<file path="src/rtl/axi4sram_rw_arb.sv">
// Single-port SRAM arbiter for an AXI4 slave. It alternates whole write and read
// bursts, counts beats against the captured length and returns the B response.
module axi4sram_rw_arb #(
  parameter int AXI4_IDWIDTH = 4,
  parameter bit WR_FIRST     = 1'b1
) (
  input  logic                    ACLK,
  input  logic                    ARESETN,
  input  logic                    AWVALID_S,
  input  logic [7:0]              AWLEN_S,
  input  logic [AXI4_IDWIDTH-1:0] AWID_S,
  input  logic                    ARVALID_S,
  input  logic [7:0]              ARLEN_S,
  input  logic [AXI4_IDWIDTH-1:0] ARID_S,
  input  logic                    wr_beat,
  input  logic                    wr_last,
  input  logic                    rd_beat,
  input  logic                    BREADY_S,
  output logic                    awready_mc,
  output logic                    arready_mc,
  output logic                    waddrchset_mc,
  output logic                    raddrchset_mc,
  output logic                    wr_gnt,
  output logic                    rd_gnt,
  output logic                    bvalid_mc,
  output logic [AXI4_IDWIDTH-1:0] bid_mc,
  output logic [1:0]              bresp_mc,
  output logic [AXI4_IDWIDTH-1:0] rid_mc,
  output logic                    len_err
);

  typedef enum logic [2:0] {
    IDLE, WR_ADDR, WR_DATA, WR_RESP, RD_ADDR, RD_DATA
  } state_e;

  state_e                  state_q, state_d;
  logic [7:0]              cnt_q, cnt_d;
  logic [7:0]              len_q, len_d;
  logic [AXI4_IDWIDTH-1:0] bid_q, bid_d;
  logic [AXI4_IDWIDTH-1:0] rid_q, rid_d;
  logic                    last_wr_q, last_wr_d;
  logic                    len_err_q, len_err_d;
  logic                    cnt_hit;

  assign cnt_hit = (cnt_q == len_q);

  always_ff @(posedge ACLK or negedge ARESETN) begin
    if (!ARESETN) begin
      state_q   <= IDLE;
      cnt_q     <= '0;
      len_q     <= '0;
      bid_q     <= '0;
      rid_q     <= '0;
      last_wr_q <= ~WR_FIRST;
      len_err_q <= 1'b0;
    end else begin
      state_q   <= state_d;
      cnt_q     <= cnt_d;
      len_q     <= len_d;
      bid_q     <= bid_d;
      rid_q     <= rid_d;
      last_wr_q <= last_wr_d;
      len_err_q <= len_err_d;
    end
  end

  always_comb begin
    state_d   = state_q;
    cnt_d     = cnt_q;
    len_d     = len_q;
    bid_d     = bid_q;
    rid_d     = rid_q;
    last_wr_d = last_wr_q;
    len_err_d = 1'b0;
    unique case (state_q)
      IDLE: begin
        // On a tie the channel not served last wins.
        if (AWVALID_S && (!ARVALID_S || !last_wr_q)) begin
          state_d   = WR_ADDR;
          last_wr_d = 1'b1;
        end else if (ARVALID_S) begin
          state_d   = RD_ADDR;
          last_wr_d = 1'b0;
        end
      end
      WR_ADDR: begin
        len_d   = AWLEN_S;
        bid_d   = AWID_S;
        cnt_d   = '0;
        state_d = WR_DATA;
      end
      WR_DATA: begin
        if (wr_beat) begin
          cnt_d = cnt_q + 8'd1;
          // The count, not WLAST, ends the burst; a disagreement is only flagged.
          len_err_d = wr_last ^ cnt_hit;
          if (cnt_hit) state_d = WR_RESP;
        end
      end
      WR_RESP: begin
        if (BREADY_S) state_d = IDLE;
      end
      RD_ADDR: begin
        len_d   = ARLEN_S;
        rid_d   = ARID_S;
        cnt_d   = '0;
        state_d = RD_DATA;
      end
      RD_DATA: begin
        if (rd_beat) begin
          cnt_d = cnt_q + 8'd1;
          if (cnt_hit) state_d = IDLE;
        end
      end
      default: state_d = IDLE;
    endcase
  end

  assign awready_mc    = (state_q == WR_ADDR);
  assign waddrchset_mc = (state_q == WR_ADDR);
  assign arready_mc    = (state_q == RD_ADDR);
  assign raddrchset_mc = (state_q == RD_ADDR);
  assign wr_gnt        = (state_q == WR_DATA);
  assign rd_gnt        = (state_q == RD_DATA);
  assign bvalid_mc     = (state_q == WR_RESP);
  assign bresp_mc      = 2'b00;
  assign bid_mc        = bid_q;
  assign rid_mc        = rid_q;
  assign len_err       = len_err_q;

endmodule

</file>
<file path="config.mk">
export PLATFORM = ihp-sg13g2
export DESIGN_NAME = axi4sram_rw_arb
export DESIGN_NICKNAME = d
export VERILOG_FILES = /design/src/rtl/axi4sram_rw_arb.sv
export SDC_FILE = /design/constraint.sdc
export NUM_CORES = 1
export LEC_CHECK = 0
export BUFFER_PORTS_ARGS = -buffer_cell sg13g2_buf_2
export CAP_MARGIN = 20
export CELL_PAD_IN_SITES_DETAIL_PLACEMENT = 1
export CELL_PAD_IN_SITES_GLOBAL_PLACEMENT = 2
export CORE_ASPECT_RATIO = 0.9
export CORE_UTILIZATION = 38
export DETAILED_ROUTE_END_ITERATION = 10
export PLACE_DENSITY = 0.94
export SYNTH_ARGS = -nofsm -noshare
export SYNTH_HDL_FRONTEND = slang
export SYNTH_SLANG_ARGS = --single-unit
export TNS_END_PERCENT = 20
</file>
<file path="constraint.sdc">
create_clock -name ACLK -period 2.87 [get_ports ACLK]
set_clock_uncertainty 0.2 [all_clocks]
set_input_delay 0.287 -clock ACLK [delete_from_list [all_inputs] [get_ports ACLK]]
set_output_delay 0.287 -clock ACLK [all_outputs]
set_load 0.02 [all_outputs]
</file>
==> metrics.sh, run 1 <==
STATUS='finished, final reports clean'
TIMING.SETUP.CRITICAL_PATH_CLASS='reg2out'
DP.FINAL_HPWL_UM=4790
TAPCELL.INSERTED=0
ANTENNA_VIOLATIONS_BEFORE_REPAIR=0
FINAL.PERIOD_UTILIZATION=0.629
DRT_FIRST_PASS_ITERS=4
YS_TYPES=28
FF2FF_PATH_DEPTH=7
LAYOUT.CELLS.NON_FILLER=226
CELL_INTERNAL_PWR_mW=1.21
FILLCELLCOUNT=527
DP.CELLS=214
SEQUENTIALPOWERSHARE=0.490
GRT_START_MAX_NET_PINS=9
FINAL_MAX_SLEW_VIOL_COUNT=0
TOTAL_POWER_mW=1.71
TNS_NS=0
POST_DRT_WL_PER_CELL_UM=26.4
PATH_CLK_SLEW_NS=0.04
CTS.REPAIR_TIMING.SETUP_BUFFER_COUNT=0
POST_SYNTH_INSTANCE_AREA_UM2=3040
CLOCK_SINKS=29
CTSROOTBUFFERMASTER='sg13g2_buf_4'
SWITCHING_POWER_AS_A_SHARE_OF_TOTAL_POWER=0.290
POWER_FRAC_COMB=0.381
TRITONCTS='done'
NUMCTSBUFFERS=9
TIMING.HOLD.WORST_PATH_DEPTH=2
DIE_W_UM=129
SYNTH.TOP_CELL.AREA_SHARE=0.468
PLACE_CONGESTION=0.489
TIMING_WORST_SLEW_PIN_VALUE_NS=0.264
CP_NUM_BUF_INV=4
FIN_CRIT_NS=1.80
LAYOUT.AREA.SEQ_UM2=1420
CRIT_PATH_TOP_DELAY_CELL='sg13g2_dfrbpq_1'
TIMING.CRITICAL_PATH.CELLS='buf_1 > nor2_1 > nand2_2 > buf_1 > inv_1 > buf_2'
GLOBALROUTEOVERFLOWTOTAL=0
REG2REG_SLACK_NS=1.30
HOLDBUFCOUNTCTS=0
SYNTH_AREA_PER_CELL_UM2=18.5
CP_DATA_ARRIVAL_TIME_NS=1.32
WORST_EP_REQUIRED_TIME_NS=2.38
FINAL_CELL_MIX='sg13g2_buf_2 (47), sg13g2_mux2_1 (29), sg13g2_dfrbpq_1 (29), sg13g2_buf_1 (13), sg13g2_inv_1 (12)'
TIMING.HOLD.WORST.START='ARLEN_S[3]'
HOLDPATHEND='len_q[3]'
FANOUT_VIOLATIONS=0
PRE_CTS_WS_NS=1.31
ROUTE.VIAS.TOTAL=1290
SETUP_SLACK_NS=1.07
CRITICAL-PATH-TOP-DELAY-FAMILY='buffers and inverters'
DIE_HEIGHT_UM=120
CORE.ROWCOUNT=22
RSZ0062_AT_GRT='false'
INITIAL_UTILIZATION=0.390
LAYOUT_COMMONEST_CELL='sg13g2_buf_2'
SYNTH_CELLS=164
DRT_ITER0_MARKERS=32
POST_CTS_RESIZED=0
SYNTHTOPCELLSBYAREA='sg13g2_dfrbpq_1 (47%), sg13g2_mux2_1 (17%), sg13g2_xor2_1 (4.3%)'
NUM_IO_PINS=50
CTS-ROOT-TO-SINK-BUFFERS=2
SYNTH_SEQ_AREA_SHARE=0.468
YOSYSWARNINGCOUNT=1
HOLDCRITPATHCLASS='in2reg'
MAX_CLOCK_FREQ_GHz=0.554
POWER_SHARE_OF_THE_CLOCK_GROUP=0.129
MAX-SLEW-MARGIN-REL=0.895
HOLD_VIOLATIONS=0
CRIT_FANOUT=8
NET-SWITCHING-POWER_mW=0.495
ANTENNA_VIOLATING_NETS_POST_ROUTE=0
FIRST_GLOBAL_VIAS=1487
MULTIINPUTGATEAREA_UM2=1420
FINAL_NET_COUNT=257
GRT_FIRST_PASS_WIRELENGTH_UM=9520
N_ANTENNA_CELL=0
MAX_CAP_VIOL_COUNT=0
SETUP.WORST_PATH.START_CLASS='flip-flop'
CRITICAL-PATH-TOP-CELL-BY-COUNT='sg13g2_buf_1'
TIMING.CRITICAL_PATH.SLOWEST_CELL_DELAY_NS=0.25
PROPORTION_OF_LAYOUT_CELLS_WITH_A_DRIVE_SUFFIX_ABOVE_1=0.274
CTS.HTREE.LEVELS=3
REGTOREGENDPOINT='cnt_q[5]'
IR_WORST_VDD_mV=2.41
DETAIL_ROUTE.WIRELENGTH_UM=5980
SYNTH_TOP_AREA_CELL='sg13g2_dfrbpq_1'
POWER_DENSITY_nW_PER_UM2=478
SYNTH_TO_FINAL_AREA_CHANGE_PCT=17.7
INSERTION_DELAY_NS=0.22
POSTSYNTHREGISTERBITS=29
DESIGN.CORE.AREA_UM2=7780
DRCVIOLATIONCOUNT=0
DIE-AREA_UM2=15500
DRT-VIAS-PER-INSTANCE=5.71
FIN_UTIL=0.459
FINALSETUPVIOLCOUNT=0
NUMPORTBUFFERS=47
CRITICAL_PATH.REG2REG.STARTPOINT='state_q[2]'
LEAKAGEPOWER_nW=263
GROUTE.USAGE.OVERALL=0.0571
ENDPOINT_KIND='output pin'
logic make-up (layout without fill, tap and decap cells):
| group | Yosys count | after routing | share of synthesized area |
|---|---|---|---|
| buffers and inverters | 20 | 81 | 0.0616 |
| and+or+nand+nor | 56 | 56 | 0.190 |
| AOI/OAI and AO/OA | 19 | 19 | 0.0568 |
| other | 1 | 2 | 0.00239 |
| muxes | 29 | 29 | 0.173 |
| DFF | 29 | 29 | 0.468 |
| xor gates and xnor gates | 10 | 10 | 0.0478 |
state kept, by name, indices dropped and copies added, names as in the netlist:
| register | flops |
|---|---|
| rid_mc | 4 |
| cnt_q | 8 |
| state_q | 3 |
| last_wr_q | 1 |
| len_err | 1 |
| len_q | 8 |
| bid_mc | 4 |
per-stage QoR:
step	instance area, um^2	hold slack [ns]
2_1_floorplan	3040	0.0600
3_3_place_gp	3430	0.0771
3_5_place_dp	3430	0.0762
4_1_cts	3570	0.0445
5_1_grt	3570	0.0335
6_report	3570	0.0557
synth_stat cells:
library cell / n
sg13g2_nor3_1: 7
sg13g2_nor2b_1: 3
sg13g2_and2_1: 7
sg13g2_buf_4: 3
sg13g2_nor3_2: 2
sg13g2_nand2_1: 4
sg13g2_xor2_1: 9
sg13g2_nor2_1: 9
sg13g2_nand3b_1: 4
sg13g2_nand4_1: 3
sg13g2_buf_8: 2
sg13g2_o21ai_1: 8
sg13g2_and3_1: 2
sg13g2_nor4_2: 1
sg13g2_or4_1: 1
sg13g2_or2_1: 3
sg13g2_buf_1: 4
sg13g2_mux2_1: 29
sg13g2_buf_2: 2
sg13g2_xnor2_1: 1
sg13g2_or3_1: 4
sg13g2_dfrbpq_1: 29
sg13g2_inv_1: 9
sg13g2_nand2b_2: 2
sg13g2_tielo: 1
sg13g2_a21oi_1: 11
sg13g2_nor4_1: 3
sg13g2_nand2_2: 1
power groups by stage:
stage	registers [mW]	clock network, mW	logic, mW
global placement	0.840	0	0.650
floorplan	0.852	0	0.493
CTS	0.839	0.227	0.663
detailed placement	0.845	0	0.653
finish	0.836	0.220	0.651
global route	0.851	0.250	0.725
final cells by class:
class                      count  area share
tie                            2     0.00406
clock buffer                   9      0.0366
sequential                    29       0.398
inverter                       9      0.0137
clock inverter                 3     0.00457
multi-input combinational    114       0.398
timing repair buffer          60       0.146
per-layer routing:
metal | up-vias | wire, um | global-route usage
Metal1 | 712 | - | -
Metal2 | 576 | 3110 | 0.127
Metal3 | 2 | 2860 | 0.103
Metal4 | 0 | 4 | 0
Metal5 | - | 0 | 0
how the worst max path moves through the flow:
stage / startpoint / end / slack, ns / cells after the start
2_1_floorplan: state_q[1] / raddrchset_mc / 1.48 / 6
3_3_place_gp: state_q[1] / raddrchset_mc / 1.36 / 6
3_5_place_dp: state_q[2] / cnt_q[5] / 1.31 / 7
4_1_cts: state_q[1] / raddrchset_mc / 1.06 / 6
5_1_grt: state_q[1] / raddrchset_mc / 0.96 / 6
6_report: state_q[1] / raddrchset_mc / 1.07 / 6
Note: power is estimated with default switching activity, not from simulation.
==> run 2, diff against run 1 <==
Settings changed: CORE_UTILIZATION 38 to 35, PLACE_DENSITY 0.94 to 0.88.
Clock period 2.87 ns to 1.8 ns, I/O delays scaled along.
==> run 2 against run 1 <==
  * Worst setup slack got worse by 0.89 ns
  * Routed wire length rose by 6.0%
  * Flip-flop and latch count did not move
  * Largest power group unchanged
  * Design area rose by 10%
==> metrics.sh, run 2 (synthesized netlist as in run 1, its figures left out) <==
STATUS='finished, final reports clean'
CRITICAL-PATH-TOP-CELL-BY-COUNT='sg13g2_buf_2'
WORST_EP_REQUIRED_TIME_NS=1.42
FINALSETUPVIOLCOUNT=0
GRT_FIRST_PASS_WIRELENGTH_UM=9970
NUMCTSBUFFERS=9
CP_DATA_ARRIVAL_TIME_NS=1.24
POST_DRT_WL_PER_CELL_UM=25.3
PATH_CLK_SLEW_NS=0.04
NUM_IO_PINS=50
INSERTION_DELAY_NS=0.22
GLOBALROUTEOVERFLOWTOTAL=0
TNS_NS=0
CTS.HTREE.LEVELS=3
REG2REG_SLACK_NS=0.23
GRT_START_MAX_NET_PINS=9
REGTOREGENDPOINT='cnt_q[7]'
TIMING.CRITICAL_PATH.CELLS='inv_1 > nor3_2 > buf_2 > buf_1 > buf_2'
ANTENNA_VIOLATIONS_BEFORE_REPAIR=0
HOLDCRITPATHCLASS='in2reg'
CLOCK_SINKS=29
RSZ0062_AT_GRT='false'
DIE_W_UM=133
PLACE_AREA_UM2=3420
CRITICAL-PATH-TOP-DELAY-FAMILY='buffers and inverters'
CORE.ROWCOUNT=23
BUSIEST_LAYER='Metal2'
LAYOUT_COMMONEST_CELL='sg13g2_buf_2'
DRCVIOLATIONCOUNT=0
NUMPORTBUFFERS=47
TIMING.CRITICAL_PATH.SLOWEST_CELL_DELAY_NS=0.21
FIN_CRIT_NS=1.62
ENDPOINT_KIND='output pin'
GROUTE.USAGE.OVERALL=0.0551
CP-ENDPOINT='awready_mc'
TAPCELL.INSERTED=0
MULTIINPUTGATEAREA_UM2=1420
FINALINSTANCEAREA_UM2=3940
CRIT_FANOUT=8
FANOUT_VIOLATIONS=0
DETAIL_ROUTE.WIRELENGTH_UM=6340
DP.FINAL_HPWL_UM=4690
N_ANTENNA_CELL=0
GLOBALROUTEMETAL3UTIL=0.0842
INITIAL_UTILIZATION=0.358
CTSROOTBUFFERMASTER='sg13g2_buf_4'
CTS-ROOT-TO-SINK-BUFFERS=2
CRITICAL_PATH.REG2REG.STARTPOINT='state_q[0]'
GRT_UTIL_METAL2=0.143
FF2FF_PATH_DEPTH=7
CP_NUM_BUF_INV=4
FINAL.PERIOD_UTILIZATION=0.902
IR_WORST_VDD_mV=5.55
DRT_FIRST_PASS_ITERS=4
DIE-AREA_UM2=16400
FIRST_GLOBAL_VIAS=1565
PROPORTION_OF_LAYOUT_CELLS_WITH_A_DRIVE_SUFFIX_ABOVE_1=0.260
ANTENNA_VIOLATING_NETS_POST_ROUTE=0
LARGEST_REGS='cnt_q: 8 flops, len_q: 8 flops'
FINAL_MAX_SLEW_VIOL_COUNT=0
DESIGN.CORE.AREA_UM2=8470
LEAKAGEPOWER_nW=286
HOLD_VIOLATIONS=0
MAX_CLOCK_FREQ_GHz=0.616
MAX_CAP_VIOL_COUNT=0
TIMING.SETUP.CRITICAL_PATH_CLASS='reg2out'
CRIT_PATH_TOP_DELAY_CELL='sg13g2_nor3_2'
LAYOUT.AREA.SEQ_UM2=1420
GR-USAGE-METAL4=0
SETUP.WORST_PATH.START_CLASS='flip-flop'
CRIT_START='state_q[0]'
POST_CTS_RESIZED=0
ROUTE.VIAS.TOTAL=1403
FILLCELLCOUNT=578
FINAL_NET_COUNT=281
FINAL_CELL_MIX='sg13g2_buf_2 (50), sg13g2_mux2_1 (29), sg13g2_dfrbpq_1 (29), sg13g2_dlygate4sd3_1 (21), sg13g2_buf_1 (13)'
SYNTH_TO_FINAL_AREA_CHANGE_PCT=29.9
TIMING_WORST_SLEW_PIN_VALUE_NS=0.389
DRT-VIAS-PER-INSTANCE=5.61
MAX-SLEW-MARGIN-REL=0.845
TRITONCTS='done'
POWER_DENSITY_nW_PER_UM2=707
DIE_HEIGHT_UM=123
CRITICAL_PATH_DEPTH=5
PLACE_CONGESTION=0.476
DRT_ITER0_MARKERS=43
==> run 2: repair_timing <==
action                                 in CTS  in global routing
setup endpoints to repair                   0                  2
hold buffers                               21                  0
setup buffers                               0                  4
endpoints found under the hold margin      25                  0
==> run 2: layout make-up <==
cell class | instances | share of cell area
Clock inverter | 3 | 0.00414
Tie cell | 2 | 0.00368
Clock buffer | 9 | 0.0331
Multi-Input combinational cell | 114 | 0.360
Inverter | 9 | 0.0124
Timing Repair Buffer | 84 | 0.226
Sequential cell | 29 | 0.360
==> run 2: how the worst min path moves through the flow <==
stage | from | to | slack, ns | cells past startpoint
finish | wr_beat | len_err | 0.02 | 4
global route | wr_beat | len_err | 0.02 | 4
CTS | wr_beat | len_err | 0.02 | 4
detailed placement | last_wr_q | last_wr_q | 0.08 | 2
global placement | last_wr_q | last_wr_q | 0.07 | 2
floorplan | last_wr_q | last_wr_q | 0.06 | 2
==> run 2: metal layers <==
metal / vias to the layer above / wire length [um]
Metal1: 763 / -
Metal2: 634 / 3550
Metal3: 6 / 2780
Metal4: 0 / 11
Metal5: - / 0
==> run 2: stage by stage <==
stage | power, mW | std cells | utilization | hold slack [ns] | setup slack [ns]
2_1_floorplan | 2.14 | 165 | - | 0.0600 | 0.514
3_5_place_dp | 2.39 | 213 | 0.404 | 0.0837 | 0.227
6_report | 2.79 | 250 | 0.465 | 0.0221 | 0.177
3_3_place_gp | 2.37 | 213 | 0.404 | 0.0744 | 0.305
4_1_cts | 2.79 | 246 | 0.462 | 0.0179 | 0.0717
5_1_grt | 2.96 | 250 | 0.465 | 0.0226 | 0.0111
==> run 2: power breakdown <==
| group | internal, mW | switching [mW] |
|---|---|---|
| combinational | 0.578 | 0.528 |
| sequential | 1.22 | 0.119 |
| clock | 0.187 | 0.154 |
| total | 1.99 | 0.801 |
==> run 2: worst register-to-register path, stage delays in order (launching register included) <==
cell	delay (ns)
sg13g2_dfrbpq_1	0.19
sg13g2_buf_1	0.15
sg13g2_nand2b_2	0.15
sg13g2_nor3_2	0.05
sg13g2_o21ai_1	0.33
sg13g2_buf_1	0.21
sg13g2_or3_1	0.11
sg13g2_a21oi_1	0.05
